`src/rtl/pc_fetch_ctrl.sv`:
```
// Fetch PC controller with E-stage branch resolution, redirect/flush
// generation and saturating branch / mispredict performance counters.
//
// Ports:
//   clk, rst                 clock and asynchronous active-low reset
//   stall_F                  hold the fetch PC
//   predict_valid_F/taken_F  fetch-stage predictor result for PC_F
//   predict_target_F         predicted target for PC_F
//   branch_resolved_E        conditional branch resolving in E
//   E_Jump, E_opcode         unconditional jump in E and its opcode
//   PC_E, branch_target_E    E instruction address and actual target
//   branch_taken_E           actual direction of the E branch
//   pred_taken_E/target_E    prediction carried with the E instruction
//   cnt_clr                  synchronous clear of both counters
//   PC_F, PC_plus4_F         fetch address and fetch address + 4
//   flush_D, flush_E         squash D and E on a redirect
//   mispredict_E             E-stage misprediction (combinational)
//   br_count, mispred_count  saturating resolve / mispredict counters
module pc_fetch_ctrl #(
  parameter logic [31:0] RESET_PC  = 32'h0000_0000,
  parameter int unsigned CNT_WIDTH = 32
) (
  input  logic                 clk,
  input  logic                 rst,
  input  logic                 stall_F,
  input  logic                 predict_taken_F,
  input  logic                 predict_valid_F,
  input  logic [31:0]          predict_target_F,
  input  logic                 branch_resolved_E,
  input  logic                 E_Jump,
  input  logic [6:0]           E_opcode,
  input  logic [31:0]          PC_E,
  input  logic [31:0]          branch_target_E,
  input  logic                 branch_taken_E,
  input  logic                 pred_taken_E,
  input  logic [31:0]          pred_target_E,
  input  logic                 cnt_clr,
  output logic [31:0]          PC_F,
  output logic [31:0]          PC_plus4_F,
  output logic                 flush_D,
  output logic                 flush_E,
  output logic                 mispredict_E,
  output logic [CNT_WIDTH-1:0] br_count,
  output logic [CNT_WIDTH-1:0] mispred_count
);

  localparam int unsigned PcWidth = 32;

  typedef enum logic [1:0] {
    BOOT    = 2'd0,
    RUN     = 2'd1,
    RECOVER = 2'd2
  } state_e;

  state_e               state_q, state_d;
  logic [PcWidth-1:0]   pc_q, pc_d;
  logic [CNT_WIDTH-1:0] br_cnt_q, br_cnt_d;
  logic [CNT_WIDTH-1:0] mis_cnt_q, mis_cnt_d;

  logic                 resolve_c;
  logic                 actual_taken_c;
  logic                 mispredict_c;
  logic [PcWidth-1:0]   correct_pc_c;
  logic [PcWidth-1:0]   pc_plus4_c;

  // JALR mismatches fall out of the generic target compare; opcode is not decoded.
  logic                 unused_opcode;
  assign unused_opcode = ^E_opcode;

  // E-stage resolution; only live in RUN so BOOT and the post-flush bubble are ignored.
  assign resolve_c      = (state_q == RUN) && (branch_resolved_E || E_Jump);
  assign actual_taken_c = branch_taken_E || E_Jump;
  assign mispredict_c   = resolve_c &&
                          ((actual_taken_c != pred_taken_E) ||
                           (actual_taken_c && (branch_target_E != pred_target_E)));
  assign correct_pc_c   = actual_taken_c ? branch_target_E : (PC_E + PcWidth'(4));
  assign pc_plus4_c     = pc_q + PcWidth'(4);

  // Next-state, next-PC and counter update.
  always_comb begin
    state_d   = state_q;
    pc_d      = pc_q;
    br_cnt_d  = br_cnt_q;
    mis_cnt_d = mis_cnt_q;

    case (state_q)
      BOOT:    state_d = RUN;
      RUN:     state_d = mispredict_c ? RECOVER : RUN;
      RECOVER: state_d = RUN;
      default: state_d = BOOT;
    endcase

    // BOOT holds RESET_PC; redirect beats stall beats prediction beats +4.
    if (state_q != BOOT) begin
      if (mispredict_c) begin
        pc_d = correct_pc_c;
      end else if (stall_F) begin
        pc_d = pc_q;
      end else if (predict_valid_F && predict_taken_F) begin
        pc_d = predict_target_F;
      end else begin
        pc_d = pc_plus4_c;
      end
    end

    // Clear wins over increment; increments saturate at all-ones.
    if (cnt_clr) begin
      br_cnt_d  = '0;
      mis_cnt_d = '0;
    end else begin
      if (resolve_c && (br_cnt_q != '1)) begin
        br_cnt_d = br_cnt_q + CNT_WIDTH'(1);
      end
      if (mispredict_c && (mis_cnt_q != '1)) begin
        mis_cnt_d = mis_cnt_q + CNT_WIDTH'(1);
      end
    end
  end

  // State, PC and counter registers.
  always_ff @(posedge clk or negedge rst) begin
    if (!rst) begin
      state_q   <= BOOT;
      pc_q      <= RESET_PC;
      br_cnt_q  <= '0;
      mis_cnt_q <= '0;
    end else begin
      state_q   <= state_d;
      pc_q      <= pc_d;
      br_cnt_q  <= br_cnt_d;
      mis_cnt_q <= mis_cnt_d;
    end
  end

  assign PC_F          = pc_q;
  assign PC_plus4_F    = pc_plus4_c;
  assign mispredict_E  = mispredict_c;
  assign flush_D       = mispredict_c;
  assign flush_E       = mispredict_c;
  assign br_count      = br_cnt_q;
  assign mispred_count = mis_cnt_q;

endmodule

```
`config.mk`:
```
export PLATFORM = ihp-sg13g2
export DESIGN_NAME = pc_fetch_ctrl
export DESIGN_NICKNAME = d
export VERILOG_FILES = /design/src/rtl/pc_fetch_ctrl.sv
export SDC_FILE = /design/constraint.sdc
export NUM_CORES = 1
export LEC_CHECK = 0
export BUFFER_PORTS_ARGS = -buffer_cell sg13g2_buf_4
export CAP_MARGIN = 15
export CORE_MARGIN = 22
export CORE_UTILIZATION = 45
export DETAILED_ROUTE_END_ITERATION = 10
export GPL_TIMING_DRIVEN = 0
export HOLD_SLACK_MARGIN = 0.1
export PLACE_DENSITY = 0.76
export SETUP_SLACK_MARGIN = 0.15
export SKIP_CTS_REPAIR_TIMING = 1
export SLEW_MARGIN = 30
export SYNTH_ARGS = -nofsm -noshare
export SYNTH_HDL_FRONTEND = slang
export SYNTH_SLANG_ARGS = --single-unit
```
`constraint.sdc`:
```
create_clock -name clk -period 1.6 [get_ports clk]
set_input_delay 0.32 -clock clk [delete_from_list [all_inputs] [get_ports clk]]
set_output_delay 0.32 -clock clk [all_outputs]
set_load 0.03 [all_outputs]
```
After elaboration in Yosys (flattened, before gate mapping)
Index checks and enable logic that the tools add are counted.
{"block": "totals", "register_bits": 98, "output_inout_bits": 131, "elab_cells": 40}
{"block": "op_classes", "add_sub_neg": 4, "n_eq_ne": 7, "n_mux": 10, "reduce_logical": 15}
{"operator": "32-bit two-way mux", "n": 8}
{"operator": "32-bit by 1-bit adder with 32-bit output, second input constant", "n": 2}
{"operator": "32-bit by 3-bit adder with 32-bit output, second input constant", "n": 2}
{"operator": "32-bit inequality test, second input constant", "n": 2}
{"operator": "32-bit inequality test", "n": 1}
{"operator": "1-bit logical AND", "n": 6}
{"operator": "2-bit nonzero test", "n": 3}
{"operator": "2-bit one-hot mux with 2 select lines", "n": 1}
{"operator": "1-bit logical OR", "n": 3}
{"operator": "2-bit by 1-bit == test with 1-bit output, second input constant", "n": 1}
{"operator": "2-bit == test, second input constant", "n": 1}
{"operator": "2-bit zero test", "n": 1}
{"operator": "2-bit two-way mux", "n": 1}
{"operator": "2-bit by 1-bit inequality test with 1-bit output, second input constant", "n": 1}
{"operator": "2-bit AND reduction", "n": 1}
{"operator": "2-bit OR reduction", "n": 1}
{"operator": "1-bit inequality test", "n": 1}

Longest topological paths before layout
Gate-level depths: netlist (run 1).
{"block": "logic_depth", "word_depth": 7, "mapped_depth": 9, "ltp_nobuf": 7}

Worst setup path before layout (run 1)
Ideal clock, no wire load.
{"block": "synth_timing", "kind": "reg-to-reg", "from": "register pc_q[3] (netlist: PC_F[3])", "to": "register pc_q[19] (netlist: PC_F[19])", "t_arrival_ps": 1544, "setup_slack_ps": -82, "stages_incl_launch_ff": 9, "path_cell_list": "dfrbpq_1 -> buf_8 -> nand4_1 -> buf_4 -> nor4_2 -> nand4_1 -> xnor2_1 -> a221oi_1 -> a221oi_1"}
{"block": "synth_via", "elab_chain_len": 4}
{"item": "start: declaration", "line_no": "56", "source": "logic [PcWidth-1:0] pc_q, pc_d;"}
{"item": "start signal: assignment", "line_no": "129", "source": "pc_q <= pc_d;"}
{"item": "32-bit by 3-bit adder with 32-bit output", "line_no": "77", "source": "assign pc_plus4_c = pc_q + PcWidth'(4);"}
{"item": "net PC_plus4_F[19]", "line_no": "39", "source": "output logic [31:0] PC_plus4_F,"}
{"item": "32-bit two-way mux", "line_no": "99", "source": "end else if (predict_valid_F && predict_taken_F) begin"}
{"item": "32-bit two-way mux", "line_no": "97", "source": "end else if (stall_F) begin"}
{"item": "32-bit two-way mux", "line_no": "95", "source": "if (mispredict_c) begin"}
The timed path passes the listed nets, and every way through them passes these cells. The select of a mux whose other input is x is not followed.
A chain may end at the register's enable or synchronous reset.

Worst setup path after layout (run 1)
{"block": "layout_timing", "from": "register pc_q[2] (netlist: PC_F[2])", "to": "output PC_plus4_F[19]"}
{"block": "layout_via", "elab_chain_len": 1}
{"item": "32-bit by 3-bit adder with 32-bit output", "line_no": "77"}
{"item": "end: declaration", "line_no": "39"}
Every way passes these cells.

==> results_dict.tcl, run 1 <==
set metrics [dict create \
    synth_nets 1142 \
    routed_wl_mm 49.8 \
    tns_ns -7.70 \
    ios 276 \
    cp-end-kind "output port" \
    p_per_area_mw_per_mm2 573 \
    ant_nets 0 \
    port-buffer-count 266 \
    p_leak_uw 0.774 \
    violations "fanout limit, setup timing" \
    drive_gt1_frac 0.320 \
    hpwl_mm 38.9 \
    finalNonFillerCells 1489 \
    ys.flop_type "dfrbpq_1" \
    vias 9786 \
    clkTransAtPathRegs_ns 0.03 \
    fanout_violations 1 \
    wl_metal4_mm 3.91 \
    synth_top_area_share 0.340 \
    syn-cell-area_mm2 0.0141 \
    synth.most_common_cell "nor2_1" \
    min_path_type "in -> reg" \
    slew_viol_final 0 \
    grt_pass1_vias 8870 \
    hp-start "stall_F" \
    drv_cap 0 \
    peakVddDrop_mv 14.8 \
    antenna_found_initial 0 \
    ys_ff_latch 98 \
    cts_max_level 4 \
    worst_slack_ns -0.351 \
    n_tap_cell 0 \
    start_util 0.459 \
    worst_slew_pin_slew_ns 0.324 \
    hold_viol_final 0 \
    ys_seq_area_frac 0.340 \
    timing.rr.start "PC_F[2]$_DFFE_PN0P_" \
    critical_path.max_fanout 6 \
    fill_cells 1424 \
    wl_metal2_mm 23.4 \
    post-route-drc-count 0 \
    drt-wirelength-per-cell_um 33.4 \
    rsz0062_at_grt "yes" \
    vias_per_cell 6.57 \
    syn_area_per_cell_um2 14.2 \
    fin_skew_ns 0.00382 \
    ys_types 33 \
    grt-ovfl-total 0 \
    synth_warnings 1 \
    clkSinkCount 98 \
    worstPathArrival_ns 1.63 \
    place_congestion 0.626 \
    first_pass_iters 5 \
    highest_layer "Metal5" \
    setup_violations 58 \
    clk-insertion-delay-late_ns 0.30 \
    period_share 1.22 \
    cts_inserted_buffers 17 \
    synth_common_cells "nor2_1 (110), dfrbpq_1 (98), buf_1 (63), xnor2_1 (56), nand4_1 (55)" \
    dr_wl_metal3_mm 22.3 \
    cts_buffer_depth 2 \
    syn-instance-count 997 \
    status "finished with violations" \
    startpoint "PC_F[2]$_DFFE_PN0P_" \
    die_w_um 221 \
    clockRootBuffer "buf_8" \
    fin_crit_ns 1.95 \
    rows 46 \
    crit_type "reg -> out" \
    core-area_mm2 0.0308 \
    nets 1621 \
    grt_max_degree 17 \
    placed_cells 1330 \
    die_height_um 221 \
    fmax_mhz 513 \
    post-place-ws_ns -1.04 \
    grt_pass1_wl_mm 68.0 \
    antennaDiodeCount 0 \
    drtIter0Drc 739 \
    dieArea_mm2 0.0489 \
    final_util 0.697 \
    synth.area.top_cells "dfrbpq_1 (34%), xnor2_1 (5.8%), nor2_1 (5.6%)" \
    relSlewSlack 0.871 \
    startpoint_type "flip-flop" \
    cts_tree "done" \
    crit_required_ns 1.28 \
    area_growth_pct 51.8 \
    synth_area_leader_cell "dfrbpq_1" \
    grt_usage 0.125 \
]
## per-layer routing
| metal | up-vias | track usage |
|---|---|---|
| Metal3 | 568 | 0.203 |
| Metal4 | 13 | 0.00593 |
| Metal5 | - | 0 |
| Metal1 | 4596 | - |
| Metal2 | 4609 | 0.304 |
## flip-flops by register name, indices dropped and copies added, names as in the netlist
name and cells:
PC_F 32, mispred_count 32, state_q 2, br_count 32
## area by class of cell
type,count,area [um^2],share of cell area
Buffer,87,1050,0.0488
Clock buffer,18,757,0.0353
Clock inverter,14,76.2,0.00355
Inverter,51,283,0.0132
Multi-Input combinational cell,761,8660,0.404
Sequential cell,98,4890,0.228
Timing Repair Buffer,460,5740,0.267
## layout by cell type (no fill, tap or decap), types with 12 or more instances in the layout
master      n
a21oi_1    39
a221oi_1   48
and2_1     27
and3_1     14
and4_1     12
buf_1     202
buf_16     27
buf_2      40
buf_4     275
buf_8      21
dfrbpq_1   49
dfrbpq_2   49
inv_1      64
mux2_1     37
nand2_1    38
nand2b_1   21
nand3_1    53
nand4_1    55
nor2_1    102
nor2b_1    24
nor3_1     32
nor3_2     18
nor4_1     25
nor4_2     20
o21ai_1    28
xnor2_1    56
xor2_1     54
## worst max-delay path, stage by stage, from the launching register on
cell and delay (ns):
dfrbpq_2 0.19, buf_8 0.07, nand4_1 0.18, buf_4 0.14
nor4_2 0.13, buf_2 0.14, nand4_1 0.16, xnor2_1 0.15
buf_4 0.16
## power breakdown
group,internal (uW),switching (uW)
combinational,2550,3130
clock,1530,818
sequential,3920,359
## cells by family after synthesis
logic type / Yosys count / synth area share
buf+inv: 138 / 0.0724
simple gates: 480 / 0.320
compound gates: 134 / 0.108
mux: 37 / 0.0475
flops: 98 / 0.340
xor+xnor: 110 / 0.113
## per-stage QoR
stage               total power (uW)  area (um^2)  hold WS (ns)
global placement                9090        18300         0.279
finish                         12300        21500         0.282
detailed placement              9260        18700         0.293
global route                   12700        21500         0.280
CTS                            11600        19600         0.270
floorplan                       7010        14400         0.264
## path summary, 6_finish.rpt
path                                         to  slack, ns  cells past startpoint
hold / removal              PC_F[0]$_DFFE_PN0P_       0.28                      4
setup reg to reg           PC_F[13]$_DFFE_PN0P_      -0.06                     14
max in group asynchronous  PC_F[10]$_DFFE_PN0P_       0.51                      4
min in group asynchronous  state_q[0]$_DFF_PN0_       0.43                      2
hold reg to reg            state_q[0]$_DFF_PN0_       0.31                      1
setup / recovery                 PC_plus4_F[19]      -0.35                      8
No activity file was read; power rests on OpenSTA's default activity.
==> run 2: changes to the inputs <==
Settings changed: ABC_AREA set to 1, CORE_ASPECT_RATIO set to 0.75.
==> run 2 against run 1 <==
Net effect: critical endpoint is now PC_plus4_F[30]; clock-buffer cell count stayed put; highest routed layer unchanged; final cell count is 12% higher; register-to-register slack worse by 1.2 ns; maximum frequency is 38% lower; the run still ends with fanout limit, setup timing unresolved; via count is 1.3% higher.
==> results_dict.tcl, run 2 <==
set metrics [dict create \
    status "finished with violations" \
    violations "fanout limit, setup timing" \
    syn_area_per_cell_um2 12.2 \
    start_util 0.461 \
    crit_required_ns 1.28 \
    synth_warnings 1 \
    slowest_stage "dfrbpq_2" \
    top_usage_layer "Metal2" \
    first_pass_iters 5 \
    n_tap_cell 0 \
    metal3_usage 0.223 \
    p_per_area_mw_per_mm2 617 \
    synth_nets 1259 \
    synth_top_area_share 0.353 \
    crit_type "reg -> out" \
    vias 9917 \
    peakVddDrop_mv 18.2 \
    ys_types 35 \
    ys.flop_type "dfrbpq_1" \
    die_w_um 245 \
    cp-end-kind "output port" \
    setup_violations 124 \
    critical_path.max_fanout 5 \
    layout_common_cells "buf_4 (257), buf_1 (229), inv_1 (139), nand2_1 (128), nand3_1 (113)" \
    max_stage_delay_ns 0.21 \
    drive_gt1_frac 0.344 \
    antennaDiodeCount 0 \
    fmax_mhz 320 \
    drtIter0Drc 574 \
    place_congestion 0.549 \
    wl_metal4_mm 2.83 \
    post-route-drc-count 0 \
    cts_max_level 4 \
    clkSinkCount 98 \
    grt_pass1_vias 9042 \
    relSlewSlack 0.882 \
    wl_metal2_mm 24.6 \
    clk-insertion-delay-late_ns 0.30 \
    p_leak_uw 0.644 \
    cts_buffer_depth 2 \
    clockRootBuffer "buf_8" \
    grt_usage 0.126 \
    worst_slew_pin_slew_ns 0.295 \
    grt-ovfl-total 0 \
    hpwl_mm 38.8 \
    dieArea_mm2 0.0476 \
    final_common_cell "buf_4" \
    grt_util_metal4 0.00288 \
    min_path_type "reg -> reg" \
    routed_wl_mm 50.6 \
    startpoint_type "flip-flop" \
    die_height_um 195 \
    fin_crit_ns 3.12 \
    finalNonFillerCells 1675 \
    ys_ff_latch 98 \
    nets 1807 \
    vias_per_cell 5.92 \
    worstPathArrival_ns 2.80 \
    clkTransAtPathRegs_ns 0.03 \
    slew_viol_final 0 \
    synth.most_common_cell "nand2_1" \
    grtUsagemetal2 0.282 \
    synth_common_cells "nand2_1 (219), inv_1 (132), nand3_1 (113), dfrbpq_1 (98), nor2_1 (90)" \
    port-buffer-count 267 \
    holdPathStages 1 \
    cts_tree "done" \
    area_growth_pct 70.2 \
    syn-cell-area_mm2 0.0136 \
    worstPathCellList "nand2_2 -> nor3_2 -> nand4_1 -> buf_2 -> nor3_2 -> buf_8 -> nand4_1 -> nor3_2 -> buf_2 -> nand4_1 -> buf_2 -> nor2_2 -> and2_2 -> nand3_1 -> nor3_2 -> nand4_1 -> nand2_2 -> buf_8" \
    grt_max_degree 17 \
    synth_area_leader_cell "dfrbpq_1" \
    postPlaceCellArea_mm2 0.0188 \
    fanout_violations 1 \
    placed_cells 1449 \
    power.total_uw 14300 \
    drt-wirelength-per-cell_um 30.2 \
    dr_wl_metal3_mm 23.1 \
    ys_seq_area_frac 0.353 \
    final_area_mm2 0.0231 \
    tns_ns -116.62 \
    syn-instance-count 1114 \
    period_share 1.95 \
    rsz0062_at_grt "yes" \
    synth.area.top_cells "dfrbpq_1 (35%), nand2_1 (12%), nand3_1 (7.5%)" \
    worst_slack_ns -1.52 \
    core-area_mm2 0.0295 \
    drv_cap 0 \
    antenna_found_initial 0 \
    ant_nets 0 \
    hold_viol_final 0 \
    grt_pass1_wl_mm 67.4 \
    reg2reg_depth 26 \
    fin_skew_ns 0.00736 \
    ios 276 \
    cts_inserted_buffers 17 \
    rows 39 \
]
## run 2: cell types whose count changed in the layout (fill, tap and decap cells not counted), moves of 27 or more
cell	delta
a221oi_1	-41
buf_16	+33
nand2_1	+90
nand2_2	+91
nand3_1	+60
mux2_1	-36
xor2_1	-35
buf_1	+27
dfrbpq_1	+39
o21ai_1	+38
dfrbpq_2	-39
inv_1	+75
## run 2: logic make-up (layout without fill, tap and decap cells)
logic type,Yosys count,after routing,share of synthesized area
AND/OR/NAND/NOR,610,610,0.383
buffers and inverters,195,756,0.0944
AO/OA/AOI/OAI,157,157,0.111
flip-flops,98,98,0.353
XOR/XNOR,53,53,0.0566
multiplexers,1,1,0.00134
## run 2: where the power goes
| group | switching [uW] | internal, uW |
|---|---|---|
| Combinational | 3580 | 4060 |
| Sequential | 301 | 3970 |
| Clock | 827 | 1530 |
| Total | 4710 | 9560 |
## run 2: path summary, 6_finish.rpt
path	startpoint	endpoint	slack, ns
worst min register to register	state_q[0]$_DFF_PN0_	state_q[0]$_DFF_PN0_	0.26
worst min-delay path	state_q[0]$_DFF_PN0_	state_q[0]$_DFF_PN0_	0.26
worst max-delay path	PC_F[2]$_DFFE_PN0P_	PC_plus4_F[30]	-1.52
min in group asynchronous	rst	mispred_count[9]$_DFFE_PN0P_	0.52
max in group asynchronous	rst	mispred_count[14]$_DFFE_PN0P_	0.33
worst max register to register	mispred_count[0]$_DFFE_PN0P_	mispred_count[15]$_DFFE_PN0P_	-1.30
## run 2: routing by layer
metal   part of all wire  vias up
Metal1                 -     4855
Metal2              0.49     4624
Metal3              0.46      430
Metal4             0.056        8
Metal5            0.0011        -
## run 2: final cells by class
cell class	count	area (um^2)
multi-input cells	821	8100
repair buffers	529	7380
fillers	1228	6370
flip-flops and latches	98	4820
plain buffers	61	1180
inverters	134	818
clock buffers	18	757
clock inverters	14	76.2
## run 2: critical path: cells and delay by family (launching register included)
family / cells / cell delay (ns)
AND/OR/NAND/NOR: 13 / 1.68
buffers and inverters: 5 / 0.60
flip-flops: 1 / 0.21
## run 2: through the flow
step | util | hold WS, ns | setup WS, ns
after detailed placement | 0.636 | 0.252 | -1.90
after floorplan | - | 0.239 | -0.984
after global routing | 0.784 | 0.275 | -1.72
after global placement | 0.619 | 0.250 | -1.81
final | 0.784 | 0.262 | -1.52
after CTS | 0.664 | 0.260 | -2.24
==> run 3: changes to the inputs <==
Settings changed: BUFFER_PORTS_ARGS -buffer_cell sg13g2_buf_4 to not set, DONT_BUFFER_PORTS set to 1, PLACE_DENSITY 0.76 to 0.65.
==> run 3 against run 2 <==
Net effect: the flow still finishes with violations (fanout limit, setup timing); cell area decreased by 21%; core utilization down 17 points; hold slack worse by 0.14 ns; combinational power fell by 32%; sequential share of layout area grew 5.6 points; total power is 14% lower; largest cell class is now multi-input combinational cells; global-route usage is 1.2 points lower; die area unchanged; final cell count fell by 20%; largest power group unchanged.
==> results_dict.tcl, run 3 (synthesis gave the netlist of run 2 again) <==
set metrics [dict create \
    power.total_uw 12300 \
    post-place-ws_ns -1.90 \
    worst_slew_pin_slew_ns 0.422 \
    drive_gt1_frac 0.227 \
    clkSinkCount 98 \
    rsz0062_at_grt "yes" \
    period_share 1.98 \
    fin_skew_ns 0.00506 \
    start_util 0.461 \
    p_seq_frac 0.390 \
    core-area_mm2 0.0295 \
    ant_nets 0 \
    rows 39 \
    cp-end-kind "output port" \
    port-buffer-count 0 \
    nets 1473 \
    hpwl_mm 34.7 \
    grt_pass1_vias 7850 \
    cts_buffer_depth 2 \
    routed_wl_mm 44.4 \
    status "finished with violations" \
    grt_usage 0.113 \
    drtIter0Drc 477 \
    die_w_um 245 \
    clockRootBuffer "buf_8" \
    cts_tree "done" \
    crit_required_ns 1.28 \
    grt_pass1_wl_mm 60.0 \
    clkPwrFrac 0.191 \
    max_stage_delay_ns 0.34 \
    die_height_um 195 \
    fin_crit_ns 3.17 \
    post-route-drc-count 0 \
    violations "fanout limit, setup timing" \
    cts_inserted_buffers 17 \
    min_path_type "in -> async" \
    n_tap_cell 0 \
    crit_family "simple AND/OR/NAND/NOR gates" \
    tns_ns -135.70 \
    internal_power_uw 8090 \
    startpoint_type "flip-flop" \
    worstPathArrival_ns 2.85 \
    whs_ns 0.125 \
    combPwrFrac 0.419 \
    hold_viol_final 0 \
    p_per_area_mw_per_mm2 676 \
    first_pass_iters 5 \
    relSlewSlack 0.832 \
    antennaDiodeCount 0 \
    crit_top_cell "nor3_2" \
    fmax_mhz 316 \
    fill_cells 1584 \
    ios 276 \
    p_sw_uw 4220 \
    grt_max_degree 99 \
    setup_violations 121 \
    swShare 0.343 \
    vias 8454 \
    place_congestion 0.550 \
    dieArea_mm2 0.0476 \
    cts_max_level 4 \
    antenna_found_initial 0 \
    clk-insertion-delay-late_ns 0.30 \
    drt-wirelength-per-cell_um 33.1 \
    p_leak_uw 0.840 \
    slew_viol_final 0 \
    crit_type "reg -> out" \
    critical_path.max_fanout 5 \
    worstPathCellList "nand2_2 -> nor3_2 -> nand4_1 -> buf_2 -> nor3_2 -> buf_8 -> nand4_1 -> buf_2 -> nor3_2 -> nand4_1 -> buf_4 -> nor2_2 -> and2_2 -> nand3_1 -> buf_4 -> nor3_2 -> xnor2_1" \
    fanout_violations 1 \
    final_common_cell "buf_1" \
    finalNonFillerCells 1340 \
    drv_cap 0 \
    crit_buf_inv 5 \
    layout_common_cells "buf_1 (165), inv_1 (140), nand2_1 (125), nand3_1 (113), nand2_2 (103)" \
    slowest_stage "xnor2_1" \
    clkTransAtPathRegs_ns 0.03 \
    placed_cells 1166 \
    grt-ovfl-total 0 \
    area_growth_pct 34.0 \
    worst_slack_ns -1.57 \
    vias_per_cell 6.31 \
    peakVddDrop_mv 19.4 \
]
[run 3: cell count changes in the layout (fill, tap and decap cells not counted), moves of 3 or more]
cell,delta
buf_1,-64
a21oi_2,-6
nor2_2,+3
a21oi_1,+6
nand2_1,-3
buf_4,-248
buf_16,-12
nor2_1,-3
buf_8,-12
nand2_2,+3
[run 3: path summary, 6_finish.rpt]
| path | startpoint | to | slack, ns | depth (start not counted) |
|---|---|---|---|---|
| worst max-delay path | PC_F[2]$_DFFE_PN0P_ | PC_plus4_F[28] | -1.57 | 17 |
| worst min-delay path | rst | br_count[6]$_DFFE_PN0P_ | 0.13 | 0 |
| worst max register to register | mispred_count[0]$_DFFE_PN0P_ | mispred_count[2]$_DFFE_PN0P_ | -1.50 | 26 |
| worst min register to register | state_q[0]$_DFF_PN0_ | state_q[0]$_DFF_PN0_ | 0.26 | 1 |
| max in group asynchronous | rst | br_count[27]$_DFFE_PN0P_ | 1.42 | 0 |
| min in group clk | predict_target_F[12] | PC_F[12]$_DFFE_PN0P_ | 0.22 | 4 |
[run 3: area by class of cell]
class	instances	area (um^2)	area share
buffer	61	1150	0.0631
sequential	98	4820	0.265
multi-input combinational	821	8090	0.444
inverter	134	797	0.0437
clock inverter	14	76.2	0.00418
clock buffer	17	749	0.0411
timing repair buffer	195	2530	0.139
[run 3: routing by layer]
| layer | track usage | wire (um) | share of wire | vias up |
|---|---|---|---|---|
| Metal3 | 0.214 | 22000 | 0.49 | 286 |
| Metal4 | 0.000630 | 1370 | 0.031 | 10 |
| Metal2 | 0.239 | 20900 | 0.47 | 3982 |
| Metal5 | 0.00154 | 112 | 0.0025 | - |
| Metal1 | - | - | - | 4176 |
[run 3: power by group through the flow]
stage,clock [uW],combinational [uW],sequential [uW]
global route,2470,5500,4850
CTS,2380,3680,4790
floorplan,0,2790,4610
global placement,0,3460,4820
finish,2350,5160,4800
detailed placement,0,3660,4820
[run 3: through the flow]
step / util / instance area, um^2
after floorplan: - / 14400
after global placement: 0.488 / 14400
after detailed placement: 0.501 / 14800
after CTS: 0.529 / 15600
after global routing: 0.617 / 18200
final: 0.617 / 18200
